[config.mk]
export PLATFORM = ihp-sg13g2
export DESIGN_NAME = factorial_seq
export DESIGN_NICKNAME = d
export VERILOG_FILES = /design/src/rtl/factorial_seq.sv
export SDC_FILE = /design/constraint.sdc
export NUM_CORES = 1
export LEC_CHECK = 0
export ABC_AREA = 1
export BUFFER_PORTS_ARGS = -buffer_cell sg13g2_buf_2
export CORE_AREA = 18 18 168 171
export CTS_BUF_LIST = sg13g2_buf_4 sg13g2_buf_8
export CTS_CLUSTER_SIZE = 8
export DETAILED_ROUTE_END_ITERATION = 6
export DIE_AREA = 0 0 186 189
export GPL_TIMING_DRIVEN = 0
export PLACE_DENSITY = 0.78
export SLEW_MARGIN = 15
export SYNTH_ARGS = -nofsm -noshare
export SYNTH_HDL_FRONTEND = slang
export SYNTH_SLANG_ARGS = --single-unit
[constraint.sdc]
create_clock -name clk -period 5 [get_ports clk]
set_input_delay 0.75 -clock clk [delete_from_list [all_inputs] [get_ports clk]]
set_output_delay 0.75 -clock clk [all_outputs]
set_load 0.05 [all_outputs]
[src/rtl/factorial_seq.sv]
// ---------------------------------------------------------------------------
// factorial_seq
//
// Multi-cycle iterative factorial / double-factorial engine. One multiply is
// performed per clock while busy. The running product is kept to RES_W bits,
// and any bits that fall off the top are recorded in a sticky overflow flag
// that lasts for one operation.
//
// Ports:
//   clk      : system clock, all logic on the rising edge
//   reset    : synchronous, active-high reset (aborts any operation)
//   start    : request, accepted only while idle
//   n        : operand (unsigned), sampled when start is accepted
//   dbl      : mode, sampled when start is accepted; 0 = n!, 1 = n!!
//   busy     : high during every multiply cycle
//   done     : one-cycle completion pulse
//   result   : low RES_W bits of the product, held until the next completion
//   overflow : the true product did not fit in RES_W bits
// ---------------------------------------------------------------------------
module factorial_seq #(
    parameter int N_W   = 4,
    parameter int RES_W = 32
) (
    input  logic             clk,
    input  logic             reset,
    input  logic             start,
    input  logic [N_W-1:0]   n,
    input  logic             dbl,
    output logic             busy,
    output logic             done,
    output logic [RES_W-1:0] result,
    output logic             overflow
);

    typedef enum logic [1:0] {
        IDLE = 2'd0,
        MUL  = 2'd1,
        DONE = 2'd2
    } state_t;

    state_t state;
    state_t state_next;

    logic [N_W-1:0]       i_cnt;
    logic [N_W-1:0]       step;
    logic [RES_W-1:0]     acc;
    logic                 ovf;
    logic [RES_W+N_W-1:0] prod;
    logic                 last;

    // Once the factor drops to 1 or 0 there is nothing left to multiply.
    // Checking this before subtracting keeps i_cnt from wrapping when a
    // double factorial steps from 2 down to 0.
    assign last = (i_cnt <= N_W'(1));

    // Full-width product so that bits beyond RES_W can be seen for overflow.
    assign prod = {{N_W{1'b0}}, acc} * {{RES_W{1'b0}}, i_cnt};

    // State register
    always_ff @(posedge clk) begin
        if (reset) begin
            state <= IDLE;
        end else begin
            state <= state_next;
        end
    end

    // Next-state and status outputs
    always_comb begin
        state_next = state;
        busy       = 1'b0;
        done       = 1'b0;
        case (state)
            IDLE: begin
                if (start) begin
                    state_next = MUL;
                end
            end
            MUL: begin
                busy = 1'b1;
                if (last) begin
                    state_next = DONE;
                end
            end
            DONE: begin
                done       = 1'b1;
                state_next = IDLE;
            end
            default: begin
                state_next = IDLE;
            end
        endcase
    end

    // Working registers: these are fully reloaded on every accepted start,
    // so they need no reset.
    always_ff @(posedge clk) begin
        case (state)
            IDLE: begin
                if (start) begin
                    i_cnt <= n;
                    step  <= dbl ? N_W'(2) : N_W'(1);
                    acc   <= RES_W'(1);
                    ovf   <= 1'b0;
                end
            end
            MUL: begin
                if (!last) begin
                    acc   <= prod[RES_W-1:0];
                    ovf   <= ovf | (|prod[RES_W+N_W-1:RES_W]);
                    i_cnt <= i_cnt - step;
                end
            end
            default: begin
            end
        endcase
    end

    // Visible result: updated only as the multiply loop finishes, so it
    // never shows partial products.
    always_ff @(posedge clk) begin
        if (reset) begin
            result   <= '0;
            overflow <= 1'b0;
        end else if (state == MUL && last) begin
            result   <= acc;
            overflow <= ovf;
        end
    end

endmodule

==> flow_summary.ini <==
[clock_tree]
cts-buffers-inserted = 17
cts_tree = done
postCtsSetupBuffers = 0
cts_resized = 0
numClockSinks = 74
cts_hold_buf = 0
insertion_delay_ns = 0.24
cts_buffer_depth = 2
clk_pin_slew_worst_paths_ns = 0.03
htree_levels = 4
clockRootBuffer = buf_8

[die]
rows = 40
die_area_um2 = 35200
fp.dieW_um = 186
core_um2 = 22600
tap_cells = 0
ios = 43
die_y_um = 189
start_util_pct = 58.3

[logic_synthesis]
ys_ff_latch = 74
ys_seq_area_share_pct = 27.4
syn-cell-area_um2 = 13200
ys_types = 29
avgSynthCellArea_um2 = 11.5
yosys_warnings = 1
synth_flop_cell = dfrbpq_1
synthCells = 1149

[timing]
hold_viol_final = 0
drv_slew = 0
finalSetupViolations = 0
period_needed_ns = 3.36
skew_ns = 0.00744
rsz0062_at_grt = no
tns_ns = 0
maxSlewHeadroom_pct = 89.7
clock.fmax_mhz = 298
drv_fanout = 1
period_share_pct = 67.1
tightest_slew_ns = 0.258

[layout]
n_antenna_cell = 0
nNetsFinal = 1323
nFillCells = 1281
drive_gt1_share_pct = 12.1
multiInputGateArea_um2 = 7900
register_area_um2 = 3630
area_growth_pct = 11.9

[routing]
vias = 7153
via_per_inst = 5.42
drtIter0Drc = 432
remaining_drc_errors = 0
wl_per_cell_um = 19.7
drtPass1Iterations = 5
routed_wl_um = 26000
postRouteAntennaNets = 0

[global_routing]
grt_max_degree = 17
grt_pass1_wl_um = 42200
grt.overflow.total = 0
antenna_found_initial = 0
grt_pass1_vias = 6988
track_usage_pct = 10.3

[worst_setup_path]
crit_path_max_fanout = 8
cp_data_required_time_ns = 5.12
reg2reg_to = ovf
reg2reg_slack_ns = 1.64
worst-path-buf-inv = 8
crit_path_top_delay_cell = buf_1
crit_top_cell = nand2_2
r2r_start = i_cnt[1]
cp.depth = 33
critPathMaxStageDelay_ns = 0.23
startpoint_type = register
cp_top_family = simple AND/OR/NAND/NOR gates
arrival_ns = 3.48
end_kind = register
ff2ff_path_depth = 33
crit_type = reg -> reg

[hold_path]
hp-class = reg -> reg
hold_path_end = result[6]
holdPathStages = 2
hp-start = result[6]

[placed_design]
dp_hpwl_um = 21100
gp_congestion = 0.454
portBuffers = 42

[status]
violations = fanout limit
status = finished, violations left

[pwr]
leakagePower_nw = 545
power_w = 0.00274
ir_drop_v = 0.00684
power_density_nw_per_um2 = 185

[run]
drv_cap = 0
-- worst register-to-register path, delay by kind of cell, from the launching register on --
family | cells | stage delay [ns]
buf+inv | 8 | 1.17
xor+xnor | 3 | 0.40
compound gates | 1 | 0.16
simple gates | 21 | 1.30
flops | 1 | 0.18
-- worst max path at each step --
| stage | slack (ns) | start | endpoint |
|---|---|---|---|
| after global placement | 2.19 | i_cnt[3] | ovf |
| after global routing | 1.30 | i_cnt[1] | ovf |
| after CTS | 1.67 | i_cnt[1] | ovf |
| after floorplan | 2.46 | i_cnt[2] | ovf |
| final | 1.64 | i_cnt[1] | ovf |
| after detailed placement | 1.67 | i_cnt[1] | ovf |
-- routing by layer --
metal / track usage, % / vias to the layer above / wire length [µm]
Metal4: 0.597 / 2 / 1500
Metal2: 25.3 / 3131 / 13300
Metal1: - / 3827 / -
Metal3: 16.1 / 193 / 11200
Metal5: 0 / - / 11
-- stage by stage --
stage	setup WS, ns	utilization (%)	instances	instance area (µm²)	hold WS (ns)
after floorplan	2.46	-	1222	13700	0.279
after global placement	2.19	62.3	1264	14100	0.275
after detailed placement	1.67	63.4	1296	14400	0.279
after CTS	1.67	65.3	1319	14800	0.289
after global routing	1.30	65.3	1319	14800	0.300
final	1.64	65.3	1319	14800	0.283
-- state kept, by name, summed over array words and instances, names as in the netlist --
name,cells
state,2
overflow,1
result,32
step,2
acc,32
i_cnt,4
ovf,1
-- logic make-up after synthesis --
| logic type | Yosys count | share of synthesized area, % |
|---|---|---|
| other | 1 | 0.0550 |
| DFF | 74 | 27.4 |
| and+or+nand+nor | 496 | 30.3 |
| buffers and inverters | 233 | 12.7 |
| xor gates and xnor gates | 129 | 14.2 |
| AOI/OAI and AO/OA | 216 | 15.3 |
-- power breakdown --
group	total [W]	internal, W	switching [W]
clock	0.000423	0.000251	0.000171
combinational	0.00133	0.000486	0.000840
sequential	0.000991	0.000957	0.0000338
total	0.00274	0.00169	0.00105
-- cells in the final DEF (no fill, tap or decap), drive strengths merged --
cell	Yosys	layout
xnor2	67	67
a221oi	2	2
nand2b	24	24
nand2	250	250
dfrbpq	74	74
inv	170	176
a22oi	11	11
xor2	62	62
nor3	5	5
and2	7	7
tiehi	1	74
o21ai	107	107
a21o	5	5
nor2	176	176
buf	63	154
a21oi	91	91
nand3	23	23
or2	1	1
nor2b	10	10
-- cells in the mapped netlist (7+ instances only) --
library cell	count	area, µm²
and2_1	7	63.5
nand2b_1	23	209
dfrbpq_1	74	3630
xnor2_1	67	973
buf_8	12	283
nor2b_1	9	81.6
nand2_1	183	1330
buf_1	45	327
o21ai_1	107	971
xor2_1	62	900
nor2_2	7	76.2
nor2_1	169	1230
nand3_1	23	209
a22oi_1	11	119
nand2_2	67	729
a21oi_1	88	798
inv_1	167	909
-- area by class of cell --
| type | count | area share (%) |
|---|---|---|
| clock buffer | 17 | 2.71 |
| tie | 74 | 3.63 |
| timing repair buffer | 74 | 4.15 |
| buffer | 63 | 5.02 |
| clock inverter | 6 | 0.221 |
| inverter | 170 | 6.30 |
| sequential | 74 | 24.5 |
| multi-input combinational | 841 | 53.4 |
Power figures use the tool's default switching activity.
